==> src/rtl/paralelo_serie.sv <==
// paralelo_serie -- byte-to-serial transmitter for the clk_8f byte-serial link.
//
// Bytes arrive over a valid/ready handshake into a one-entry buffer. They
// leave MSB first, one bit per clk_8f edge, in 8-edge byte slots. After reset
// SYNC_BYTES idle bytes are sent so the far-end receiver can lock. After
// that, any slot with no buffered byte carries IDLE_BYTE.
//
// Optional feature: define PARALELO_SERIE_BYTE_COUNT_EN to add tx_count, a
// 16-bit wrapping count of data bytes loaded from the buffer.
//
// Ports:
//   clk_8f       bit clock, one serial bit per rising edge
//   reset        asynchronous active-low reset
//   parallel_in  byte offered by the producer
//   valid_in     parallel_in is valid
//   ready_out    buffer can take a byte at the next edge (combinational)
//   data_out     serial bit, registered
//   byte_strobe  high while data_out carries bit 7 of a byte
//   active_out   high once the sync sequence has finished
//   tx_count     (optional) data bytes sent, wraps at 16 bits
//
// Parameters:
//   SYNC_BYTES   idle bytes sent after reset before data is accepted (1..7)
//   IDLE_BYTE    byte used for sync and for empty slots
//
// state  | meaning
// -------+---------------------------------------------------------------
// SYNC   | sending the post-reset idle bytes; buffer does not accept data
// ACTIVE | normal operation; buffered bytes fill slots, otherwise idle byte

module paralelo_serie #(
   parameter int unsigned SYNC_BYTES = 4,
   parameter logic [7:0]  IDLE_BYTE  = 8'hBC
) (
   input  logic        clk_8f,
   input  logic        reset,
   input  logic [7:0]  parallel_in,
   input  logic        valid_in,
   output logic        ready_out,
   output logic        data_out,
   output logic        byte_strobe,
   output logic        active_out
`ifdef PARALELO_SERIE_BYTE_COUNT_EN
   ,
   output logic [15:0] tx_count
`endif
);

   localparam logic [2:0] SYNC_LAST = 3'(SYNC_BYTES - 1);

   typedef enum logic {
      ST_SYNC   = 1'b0,
      ST_ACTIVE = 1'b1
   } state_t;

   state_t      state;
   logic [7:0]  byte_reg;
   logic [2:0]  bit_cnt;
   logic [7:0]  buf_reg;
   logic        buf_full;
   logic [2:0]  sync_cnt;

   logic        boundary;
   logic        wr_en;
   logic        load_buf;

   // The edge that shifts out bit 0 is also the edge that loads the next byte.
   assign boundary = (bit_cnt == 3'd0);

   // At a boundary a full buffer is being drained on this same edge, so it
   // can take a new byte.
   assign ready_out = (state == ST_ACTIVE) && (!buf_full || boundary);
   assign wr_en     = valid_in && ready_out;
   assign load_buf  = boundary && (state == ST_ACTIVE) && buf_full;

   always_ff @(posedge clk_8f or negedge reset) begin
      if (!reset) begin
         state       <= ST_SYNC;
         active_out  <= 1'b0;
         bit_cnt     <= 3'd7;
         byte_reg    <= IDLE_BYTE;
         sync_cnt    <= 3'd0;
         buf_reg     <= 8'd0;
         buf_full    <= 1'b0;
         data_out    <= 1'b0;
         byte_strobe <= 1'b0;
      end else begin
         data_out    <= byte_reg[bit_cnt];
         byte_strobe <= (bit_cnt == 3'd7);
         bit_cnt     <= bit_cnt - 3'd1;

         if (boundary) begin
            case (state)
               ST_SYNC: begin
                  byte_reg <= IDLE_BYTE;
                  sync_cnt <= sync_cnt + 3'd1;
                  if (sync_cnt == SYNC_LAST) begin
                     state      <= ST_ACTIVE;
                     active_out <= 1'b1;
                  end
               end
               ST_ACTIVE: begin
                  // A byte written on this edge is not bypassed into
                  // byte_reg. It waits for the next slot.
                  if (buf_full) begin
                     byte_reg <= buf_reg;
                  end else begin
                     byte_reg <= IDLE_BYTE;
                  end
               end
               default: begin
                  state      <= ST_SYNC;
                  active_out <= 1'b0;
               end
            endcase
         end

         // A write on a consuming edge keeps buf_full set. The old byte has
         // already moved into byte_reg above.
         if (wr_en) begin
            buf_reg  <= parallel_in;
            buf_full <= 1'b1;
         end else if (load_buf) begin
            buf_full <= 1'b0;
         end
      end
   end

`ifdef PARALELO_SERIE_BYTE_COUNT_EN
   always_ff @(posedge clk_8f or negedge reset) begin
      if (!reset) begin
         tx_count <= 16'd0;
      end else if (load_buf) begin
         tx_count <= tx_count + 16'd1;
      end
   end
`endif

endmodule

==> config.mk <==
export PLATFORM = ihp-sg13g2
export DESIGN_NAME = paralelo_serie
export DESIGN_NICKNAME = d
export VERILOG_FILES = /design/src/rtl/paralelo_serie.sv
export SDC_FILE = /design/constraint.sdc
export NUM_CORES = 1
export LEC_CHECK = 0
export ABC_AREA = 1
export BUFFER_PORTS_ARGS = -buffer_cell sg13g2_buf_2
export CAP_MARGIN = 20
export CORE_ASPECT_RATIO = 0.7
export CORE_MARGIN = 25
export CORE_UTILIZATION = 30
export DETAILED_ROUTE_END_ITERATION = 7
export SLEW_MARGIN = 40
export SYNTH_ARGS = -nofsm -noshare
export SYNTH_HDL_FRONTEND = slang
export SYNTH_SLANG_ARGS = --single-unit
==> constraint.sdc <==
create_clock -name clk_8f -period 0.9 [get_ports clk_8f]
set_input_delay 0.18 -clock clk_8f [delete_from_list [all_inputs] [get_ports clk_8f]]
set_output_delay 0.18 -clock clk_8f [all_outputs]
set_load 0.05 [all_outputs]
After elaboration in Yosys (flattened, before gate mapping)
Index checks and enable logic that the tools add are counted.
{ "classes": {"n_addsub": 2, "magnitude_cmp": 1, "eq_ne": 2, "mux": 8, "bitwise_logic": 1, "n_reduce_logical": 10} }
{ "ops": {"columns": ["cell", "n"], "rows": [
  ["8-bit case mux with 2 select lines", 1],
  ["8-bit two-way mux", 1],
  ["1-bit two-way mux", 5],
  ["1-bit logical AND", 4],
  ["3-bit by 4-bit less-than comparator with 1-bit output (second input constant)", 1],
  ["3-bit by 1-bit adder with 3-bit output (second input constant)", 1],
  ["1-bit binary-select mux with 3-bit select", 1],
  ["3-bit by 2-bit == test with 1-bit output (second input constant)", 1],
  ["3-bit == test (second input constant)", 1],
  ["3-bit logical NOT", 1],
  ["3-bit AND reduction", 1],
  ["3-bit by 1-bit subtractor with 3-bit output (second input constant)", 1],
  ["2-bit AND reduction", 1],
  ["2-bit nonzero test", 1],
  ["1-bit logical NOT", 1],
  ["1-bit logical OR", 1],
  ["1-bit NOT", 1]
]} }
{ "totals": {"register_bits": 27, "wordCells": 33} }

Depth between registers and ports, before layout
Gate-level depths: netlist (run 1).
{ "depth": {"depth_word": 5, "depth_mapped": 7, "ltp_nobuf": 6} }

Least setup slack after synthesis (run 1)
OpenSTA, ideal clock, no wires.
{ "synth_path": {"path_kind": "flip-flop to flip-flop", "start": "register bit_cnt[1]", "end": "register buf_full", "setup_ns": 0.137, "arrival_ns": 0.869, "required_ns": 0.763, "path_slack_ns": -0.105, "path_stages_with_launch": 5, "path_cell_list": "dfrbpq_1 -> nand3_1 -> buf_4 -> a21oi_1 -> o21ai_1"} }
{ "synth_between": {"elab_chain_len": 5, "word_cells_on_any_way": 8, "classes_between": "mux: 1; reduce/logical: 7"} }
{ "synth_lines": {"columns": ["element", "line", "rtl"], "rows": [
  ["from (decl)", "58", "logic [2:0] bit_cnt;"],
  ["from (signal assigned)", "90", "bit_cnt <= bit_cnt - 3'd1;"],
  ["3-bit logical NOT (*)", "68", "assign boundary = (bit_cnt == 3'd0);"],
  ["1-bit logical OR (*)", "72", "assign ready_out = (state == ST_ACTIVE) && (!buf_full || boundary);"],
  ["1-bit logical AND (*)", "72", null],
  ["net ready_out", "39", "output logic ready_out,"],
  ["1-bit logical AND (*)", "73", "assign wr_en = valid_in && ready_out;"],
  ["1-bit two-way mux or 2-bit nonzero test (tied branches)", null, null],
  ["to (signal assigned)", "84", "buf_full <= 1'b0;"],
  ["to (signal assigned)", "122", "buf_full <= 1'b1;"],
  ["to (signal assigned)", "124", "buf_full <= 1'b0;"],
  ["to (decl)", "60", "logic buf_full;"]
]} }
The timed path passes the listed nets; every way through them passes the cells marked *.
A chain may end at the register's enable or synchronous reset.

Worst setup path after layout (run 1)
{ "layout_path": {"start": "register bit_cnt[1]", "end": "register byte_reg[7]"} }
{ "layout_between": {"elab_chain_len": 1} }
{ "layout_lines": {"columns": ["element", "line", "rtl"], "rows": [
  ["3-bit logical NOT", "68", null],
  ["to (signal assigned)", "106", "byte_reg <= buf_reg;"],
  ["to (decl)", "57", "logic [7:0] byte_reg;"]
]} }
Every way passes these cells.

==> results of run 1 <==
[metrics by stage]
stage          hold slack, ps  area [um2]
4_1_cts                   160        2470
5_1_grt                   155        2590
2_1_floorplan             266        2140
3_5_place_dp              276        2340
3_3_place_gp              283        2340
6_report                  162        2590
[final cells by class]
| cell class | instances | share of cell area, % |
|---|---|---|
| Sequential cell | 27 | 51.1 |
| Multi-Input combinational cell | 75 | 29.3 |
| Timing Repair Buffer | 35 | 13.5 |
| Inverter | 12 | 3.02 |
| Clock buffer | 5 | 2.81 |
| Clock inverter | 1 | 0.210 |
[path summary, 6_finish.rpt]
kind	startpoint	end	slack, ps	cells after the start
min in group asynchronous	reset	byte_reg[5]	210	1
worst min-delay path	parallel_in[5]	buf_reg[5]	160	3
max in group asynchronous	reset	byte_reg[7]	420	2
worst min register to register	active_out	active_out	290	1
worst max register to register	bit_cnt[1]	byte_reg[7]	-60	6
worst max-delay path	bit_cnt[1]	byte_reg[7]	-60	6
[Yosys cell counts]
master	number	area, um2
sg13g2_a21o_1	7	88.9
sg13g2_a21oi_1	4	36.3
sg13g2_a22oi_1	1	10.8
sg13g2_buf_1	2	14.5
sg13g2_buf_2	1	9.07
sg13g2_buf_4	2	29.0
sg13g2_dfrbpq_1	27	1320
sg13g2_inv_1	12	65.3
sg13g2_nand2_1	28	203
sg13g2_nand2_2	1	10.9
sg13g2_nand3_1	6	54.4
sg13g2_nand4_1	8	87.1
sg13g2_nor2_1	1	7.26
sg13g2_nor2_2	1	10.9
sg13g2_nor3_1	7	63.5
sg13g2_o21ai_1	7	63.5
sg13g2_xnor2_1	3	43.5
sg13g2_xor2_1	1	14.5
[layout by cell type (no fill, tap or decap), types with 4 or more instances in the layout]
| cell | n |
|---|---|
| sg13g2_inv_1 | 12 |
| sg13g2_a21o_1 | 7 |
| sg13g2_nand2_2 | 9 |
| sg13g2_nand2_1 | 20 |
| sg13g2_buf_2 | 18 |
| sg13g2_o21ai_1 | 7 |
| sg13g2_nor3_2 | 4 |
| sg13g2_nand3_1 | 6 |
| sg13g2_buf_1 | 12 |
| sg13g2_dfrbpq_1 | 27 |
| sg13g2_nand4_1 | 8 |
| sg13g2_buf_4 | 7 |
[logic make-up after synthesis]
kind of cell	Yosys count	share of synthesized area, %
AO/OA/AOI/OAI	19	9.34
AND/OR/NAND/NOR	52	20.5
XOR/XNOR	4	2.72
flip-flops	27	61.9
buffers and inverters	17	5.52
[what timing repair did]
item	CTS	global route
setup buffers	2	3
gates cloned	0	0
pin swaps	2	5
gates resized for setup	11	17
endpoints found under the setup margin	8	23
[critical path, cell delays in order (launching register included)]
cell             delay [ps]
sg13g2_dfrbpq_1         190
sg13g2_nand3_1          140
sg13g2_buf_2            120
sg13g2_buf_2             80
sg13g2_buf_8             90
sg13g2_nor3_1           120
sg13g2_a21o_1           100
[metal layers]
| metal | vias up | track usage, % |
|---|---|---|
| Metal1 | 492 | - |
| Metal4 | 0 | 0 |
| Metal2 | 407 | 7.80 |
| Metal5 | - | 0 |
| Metal3 | 2 | 4.93 |
[power groups by stage]
stage	sequential, uW	combinational (uW)	clock (uW)
final	1810	206	445
after global placement	1820	180	0
after detailed placement	1820	186	0
after CTS	1800	197	456
after floorplan	1820	103	0
after global routing	1820	230	509
==> impl_metrics.prom, run 1 <==
# TYPE chip_impl_metric gauge
chip_impl_metric{name="die-area",unit="um2"} 18200
chip_impl_metric{name="drc_errors",unit=""} 0
chip_impl_metric{name="floorplan.initialDensity",unit="%"} 31.3
chip_impl_metric{name="area_growth_syn_to_layout",unit="%"} 21.2
chip_impl_metric{name="vias_per_cell",unit=""} 5.81
chip_impl_metric{name="mappedNetlistArea",unit="um2"} 2140
chip_impl_metric{name="final_worst_path_period_need",unit="ps"} 961
chip_impl_metric{name="die_span_in_x",unit="um"} 151
chip_impl_metric{name="finalWeightedCongestion",unit=""} 0.450
chip_impl_metric{name="metal3_wirelength",unit="mm"} 1.65
chip_impl_metric{name="pre_cts_slack",unit="ps"} -33.9
chip_impl_metric{name="static-leakage-power",unit="uW"} 0.277
chip_impl_metric{name="placement_rows",unit=""} 18
chip_impl_metric{name="core-area",unit="um2"} 6830
chip_impl_metric{name="clk_pin_slew_worst_paths",unit="ps"} 50
chip_impl_metric{name="port_buffers",unit=""} 14
chip_impl_metric{name="vias",unit=""} 901
chip_impl_metric{name="max_cap_violations",unit=""} 0
chip_impl_metric{name="antenna_found_initial",unit=""} 0
chip_impl_metric{name="timing.critical_path.fanout_max",unit=""} 7
chip_impl_info{name="violations",value="negative setup slack"} 1
chip_impl_metric{name="wl_metal4",unit="um"} 2
chip_impl_info{name="status",value="finished, violations left"} 1
chip_impl_metric{name="power.density",unit="nW/um2"} 950
chip_impl_metric{name="switching_power",unit="uW"} 397
chip_impl_metric{name="cp_data_arrival_time",unit="ps"} 1040
chip_impl_info{name="timing.critical_path.to_type",value="flop"} 1
chip_impl_info{name="timing_worst_setup_path_type",value="flop to flop"} 1
chip_impl_metric{name="wirelength",unit="mm"} 3.80
chip_impl_metric{name="wl_metal2",unit="mm"} 2.15
chip_impl_metric{name="cp.required",unit="ps"} 980
chip_impl_metric{name="die_h",unit="um"} 121
chip_impl_metric{name="synth_cells",unit=""} 119
chip_impl_metric{name="final-seq-area",unit="um2"} 1320
chip_impl_info{name="clock_root_buffer",value="sg13g2_buf_4"} 1
chip_impl_metric{name="p_comb_share",unit="%"} 8.4
chip_impl_metric{name="synthesis.area_per_instance",unit="um2"} 17.9
chip_impl_metric{name="grt_pass1_vias",unit=""} 974
chip_impl_metric{name="max-vdd-ir-drop",unit="mV"} 14.3
chip_impl_metric{name="grt_overflow",unit=""} 0
chip_impl_metric{name="pin_count",unit=""} 15
chip_impl_metric{name="switching_share",unit="%"} 16.2
chip_impl_metric{name="synth-warning-count",unit=""} 1
chip_impl_metric{name="cts.sink_count",unit=""} 27
chip_impl_info{name="hp-class",value="input port to flop"} 1
chip_impl_metric{name="timing.max_slew.rel_slack",unit="%"} 90.0
chip_impl_metric{name="grt_start_max_net_pins",unit=""} 9
chip_impl_metric{name="internal_power",unit="uW"} 2060
chip_impl_metric{name="fanout_violations",unit=""} 0
chip_impl_metric{name="timing.clock.skew",unit="ps"} 3.58
chip_impl_metric{name="total_count_of_hold_check_failures_in_the_final_report",unit=""} 0
chip_impl_metric{name="finalSetupViolations",unit=""} 14
chip_impl_metric{name="post-dp-hpwl",unit="mm"} 2.97
chip_impl_info{name="rsz0062_at_grt",value="true"} 1
chip_impl_info{name="top_layer_used",value="Metal4"} 1
chip_impl_metric{name="utilization",unit="%"} 37.9
chip_impl_metric{name="ys_seq_elements",unit=""} 27
chip_impl_metric{name="yosysSeqAreaShare",unit="%"} 61.9
chip_impl_metric{name="net_total_in_the_final_layout",unit=""} 167
chip_impl_info{name="clock_tree_from_tritoncts",value="done"} 1
chip_impl_metric{name="multi_input_area",unit="um2"} 758
chip_impl_metric{name="placed_cells",unit=""} 144
chip_impl_metric{name="synth_cell_type_count",unit=""} 18
chip_impl_metric{name="numCtsBuffers",unit=""} 5
chip_impl_metric{name="clock_tree.htree_level_count",unit=""} 2
chip_impl_metric{name="total_routing_resource_utilization_after_global_routing",unit="%"} 3.10
chip_impl_metric{name="sequential_fraction_of_design_power",unit="%"} 73.5
chip_impl_info{name="start_kind",value="flop"} 1
chip_impl_metric{name="postLayoutSetupSlackWorst",unit="ps"} -61.3
chip_impl_metric{name="finalSetupTns",unit="ps"} -287
chip_impl_metric{name="num_antenna_cells",unit=""} 0
chip_impl_metric{name="clk_path_buf_depth",unit=""} 2
chip_impl_metric{name="timing.final.crit_share",unit="%"} 107
chip_impl_metric{name="post-layout-total-power",unit="uW"} 2460
chip_impl_metric{name="cts_hold_buffers",unit=""} 0
chip_impl_metric{name="fraction_of_power_consumed_by_the_clock_network",unit="%"} 18.1
chip_impl_metric{name="fmaxAchievable",unit="MHz"} 1040
chip_impl_metric{name="final.fill_count",unit=""} 429
chip_impl_metric{name="final_layout_size_suffix_gt1_share",unit="%"} 28.4
chip_impl_metric{name="detail-route-antenna-nets",unit=""} 0
chip_impl_metric{name="first_pass_iters",unit=""} 4
chip_impl_metric{name="grt_pass1_wl",unit="mm"} 6.21
chip_impl_metric{name="tap_cells",unit=""} 0
chip_impl_metric{name="mappedNetlistNets",unit=""} 130
chip_impl_metric{name="timing_worst_slew_pin_value",unit="ps"} 251
chip_impl_metric{name="detail_route.iter0.violations",unit=""} 52
chip_impl_metric{name="avgRoutedWirePerCell",unit="um"} 24.5
chip_impl_metric{name="post_layout_nonfiller_instances",unit=""} 155
chip_impl_metric{name="clock_latency",unit="ps"} 190
chip_impl_metric{name="report.final.slew_viol_count",unit=""} 0
(Power assumes the default switching activity.)
==> inputs of run 2 (changes only) <==
--- a/config.mk
+++ b/config.mk
@@ -12,7 +12,9 @@
 export CORE_MARGIN = 25
 export CORE_UTILIZATION = 30
 export DETAILED_ROUTE_END_ITERATION = 7
+export MAX_ROUTING_LAYER = Metal4
 export SLEW_MARGIN = 40
 export SYNTH_ARGS = -nofsm -noshare
 export SYNTH_HDL_FRONTEND = slang
 export SYNTH_SLANG_ARGS = --single-unit
+export TNS_END_PERCENT = 5
==> impl_metrics.prom, run 2 (synthesis gave the netlist of run 1 again) <==
# TYPE chip_impl_metric gauge
chip_impl_metric{name="timing.max_slew.rel_slack",unit="%"} 90.1
chip_impl_metric{name="clk_pin_slew_worst_paths",unit="ps"} 50
chip_impl_metric{name="max_cap_violations",unit=""} 0
chip_impl_metric{name="total_count_of_hold_check_failures_in_the_final_report",unit=""} 0
chip_impl_metric{name="multi_input_area",unit="um2"} 711
chip_impl_metric{name="fmaxAchievable",unit="MHz"} 1060
chip_impl_metric{name="dpl-instance-area",unit="um2"} 2340
chip_impl_metric{name="finalSetupTns",unit="ps"} -171
chip_impl_metric{name="die-area",unit="um2"} 18200
chip_impl_metric{name="cp_data_arrival_time",unit="ps"} 760
chip_impl_metric{name="timing.critical_path.fanout_max",unit=""} 2
chip_impl_metric{name="net_total_in_the_final_layout",unit=""} 165
chip_impl_metric{name="timing.clock.skew",unit="ps"} 3.78
chip_impl_metric{name="placed_cells",unit=""} 144
chip_impl_metric{name="post-dp-hpwl",unit="mm"} 2.97
chip_impl_metric{name="area_growth_syn_to_layout",unit="%"} 16.3
chip_impl_info{name="clock_root_buffer",value="sg13g2_buf_4"} 1
chip_impl_metric{name="wl_metal4",unit="um"} 33
chip_impl_info{name="status",value="finished, violations left"} 1
chip_impl_metric{name="numCtsBuffers",unit=""} 5
chip_impl_info{name="mostFrequentLayoutCells",value="sg13g2_nand2_1 (27), sg13g2_dfrbpq_1 (27), sg13g2_buf_2 (19)"} 1
chip_impl_metric{name="grt_pass1_vias",unit=""} 977
chip_impl_metric{name="cp.required",unit="ps"} 720
chip_impl_metric{name="first_pass_iters",unit=""} 4
chip_impl_metric{name="final_area",unit="um2"} 2480
chip_impl_metric{name="vias_per_cell",unit=""} 5.84
chip_impl_metric{name="finalWeightedCongestion",unit=""} 0.554
chip_impl_info{name="clock_tree_from_tritoncts",value="done"} 1
chip_impl_metric{name="num_antenna_cells",unit=""} 0
chip_impl_metric{name="pre_cts_slack",unit="ps"} -33.9
chip_impl_metric{name="placement_rows",unit=""} 18
chip_impl_metric{name="power.density",unit="nW/um2"} 982
chip_impl_info{name="rsz0062_at_grt",value="true"} 1
chip_impl_info{name="violations",value="negative setup slack"} 1
chip_impl_metric{name="max-vdd-ir-drop",unit="mV"} 13.8
chip_impl_metric{name="finalSetupViolations",unit=""} 11
chip_impl_metric{name="final.fill_count",unit=""} 441
chip_impl_metric{name="clock_tree.htree_level_count",unit=""} 2
chip_impl_metric{name="clk_path_buf_depth",unit=""} 2
chip_impl_metric{name="grt_start_max_net_pins",unit=""} 9
chip_impl_metric{name="tap_cells",unit=""} 0
chip_impl_metric{name="timing_worst_slew_pin_value",unit="ps"} 248
chip_impl_info{name="hp-class",value="input port to flop"} 1
chip_impl_metric{name="static-leakage-power",unit="uW"} 0.280
chip_impl_metric{name="timing.final.crit_share",unit="%"} 105
chip_impl_metric{name="drc_errors",unit=""} 0
chip_impl_metric{name="cts.sink_count",unit=""} 27
chip_impl_metric{name="detail_route.iter0.violations",unit=""} 43
chip_impl_metric{name="floorplan.initialDensity",unit="%"} 31.3
chip_impl_metric{name="die_h",unit="um"} 121
chip_impl_metric{name="core-area",unit="um2"} 6830
chip_impl_info{name="start_kind",value="flop"} 1
chip_impl_metric{name="metal3_wirelength",unit="mm"} 1.62
chip_impl_metric{name="grt_pass1_wl",unit="mm"} 6.21
chip_impl_metric{name="postLayoutSetupSlackWorst",unit="ps"} -44.9
chip_impl_metric{name="fanout_violations",unit=""} 0
chip_impl_metric{name="antenna_found_initial",unit=""} 0
chip_impl_metric{name="report.final.slew_viol_count",unit=""} 0
chip_impl_metric{name="port_buffers",unit=""} 14
chip_impl_metric{name="wl_metal2",unit="mm"} 2.00
chip_impl_metric{name="wirelength",unit="mm"} 3.65
chip_impl_metric{name="die_span_in_x",unit="um"} 151
chip_impl_metric{name="pin_count",unit=""} 15
chip_impl_metric{name="final_worst_path_period_need",unit="ps"} 945
chip_impl_metric{name="final-seq-area",unit="um2"} 1320
chip_impl_metric{name="grt_overflow",unit=""} 0
chip_impl_metric{name="detail-route-antenna-nets",unit=""} 0
chip_impl_info{name="timing_worst_setup_path_type",value="flop to output port"} 1
chip_impl_metric{name="total_routing_resource_utilization_after_global_routing",unit="%"} 4.30
chip_impl_metric{name="final.hold.worst_slack",unit="ps"} 164
chip_impl_metric{name="avgRoutedWirePerCell",unit="um"} 23.9
chip_impl_metric{name="post_layout_nonfiller_instances",unit=""} 153
chip_impl_metric{name="clock_latency",unit="ps"} 190
chip_impl_metric{name="vias",unit=""} 893
chip_impl_info{name="timing.critical_path.to_type",value="output port"} 1
chip_impl_metric{name="final_layout_size_suffix_gt1_share",unit="%"} 21.6
## run 2: critical path, stage by stage, from the launching register on
cell and delay, ps:
sg13g2_dfrbpq_1 190, sg13g2_nand3_1 140, sg13g2_a21oi_2 140, sg13g2_buf_8 120
## run 2: layout make-up
class | instances | area share [%]
flip-flops and latches | 27 | 53.3
multi-input cells | 75 | 28.6
repair buffers | 33 | 12.3
clock buffers | 5 | 2.92
inverters | 12 | 2.70
clock inverters | 1 | 0.219
## run 2: final timing paths
path	startpoint	to	slack, ps	depth (start not counted)
setup / recovery	bit_cnt[1]	ready_out	-40	3
max in group asynchronous	reset	buf_reg[6]	430	2
hold reg to reg	active_out	active_out	290	1
setup reg to reg	bit_cnt[1]	active_out	-40	6
hold / removal	parallel_in[5]	buf_reg[5]	160	3
min in group asynchronous	reset	byte_reg[5]	220	1
## run 2: per-stage QoR
stage,util [%],total power (uW)
after global routing,36.4,2540
after global placement,34.2,2000
final,36.4,2440
after CTS,36.2,2450
after floorplan,-,1920
after detailed placement,34.2,2010
## run 2: report_power, final
part	switching [uW]	internal [uW]	total, uW
combinational	107	88.4	195
sequential	44.2	1760	1800
clock	233	209	442
total	384	2050	2440
## run 2: what timing repair did
item / in CTS / in global routing
setup endpoints to repair: 8 / 23
hold buffers: 0 / 0
gates cloned: 0 / 0
setup buffers: 2 / 1
pin swaps: 2 / 3
gates resized for setup: 9 / 3
## run 2: layer usage
layer | vias to the layer above | track usage (%) | share of wire, %
Metal5 | - | - | 0
Metal3 | 4 | 4.93 | 44
Metal1 | 488 | - | -
Metal4 | 0 | 0 | 0.90
Metal2 | 401 | 7.77 | 55
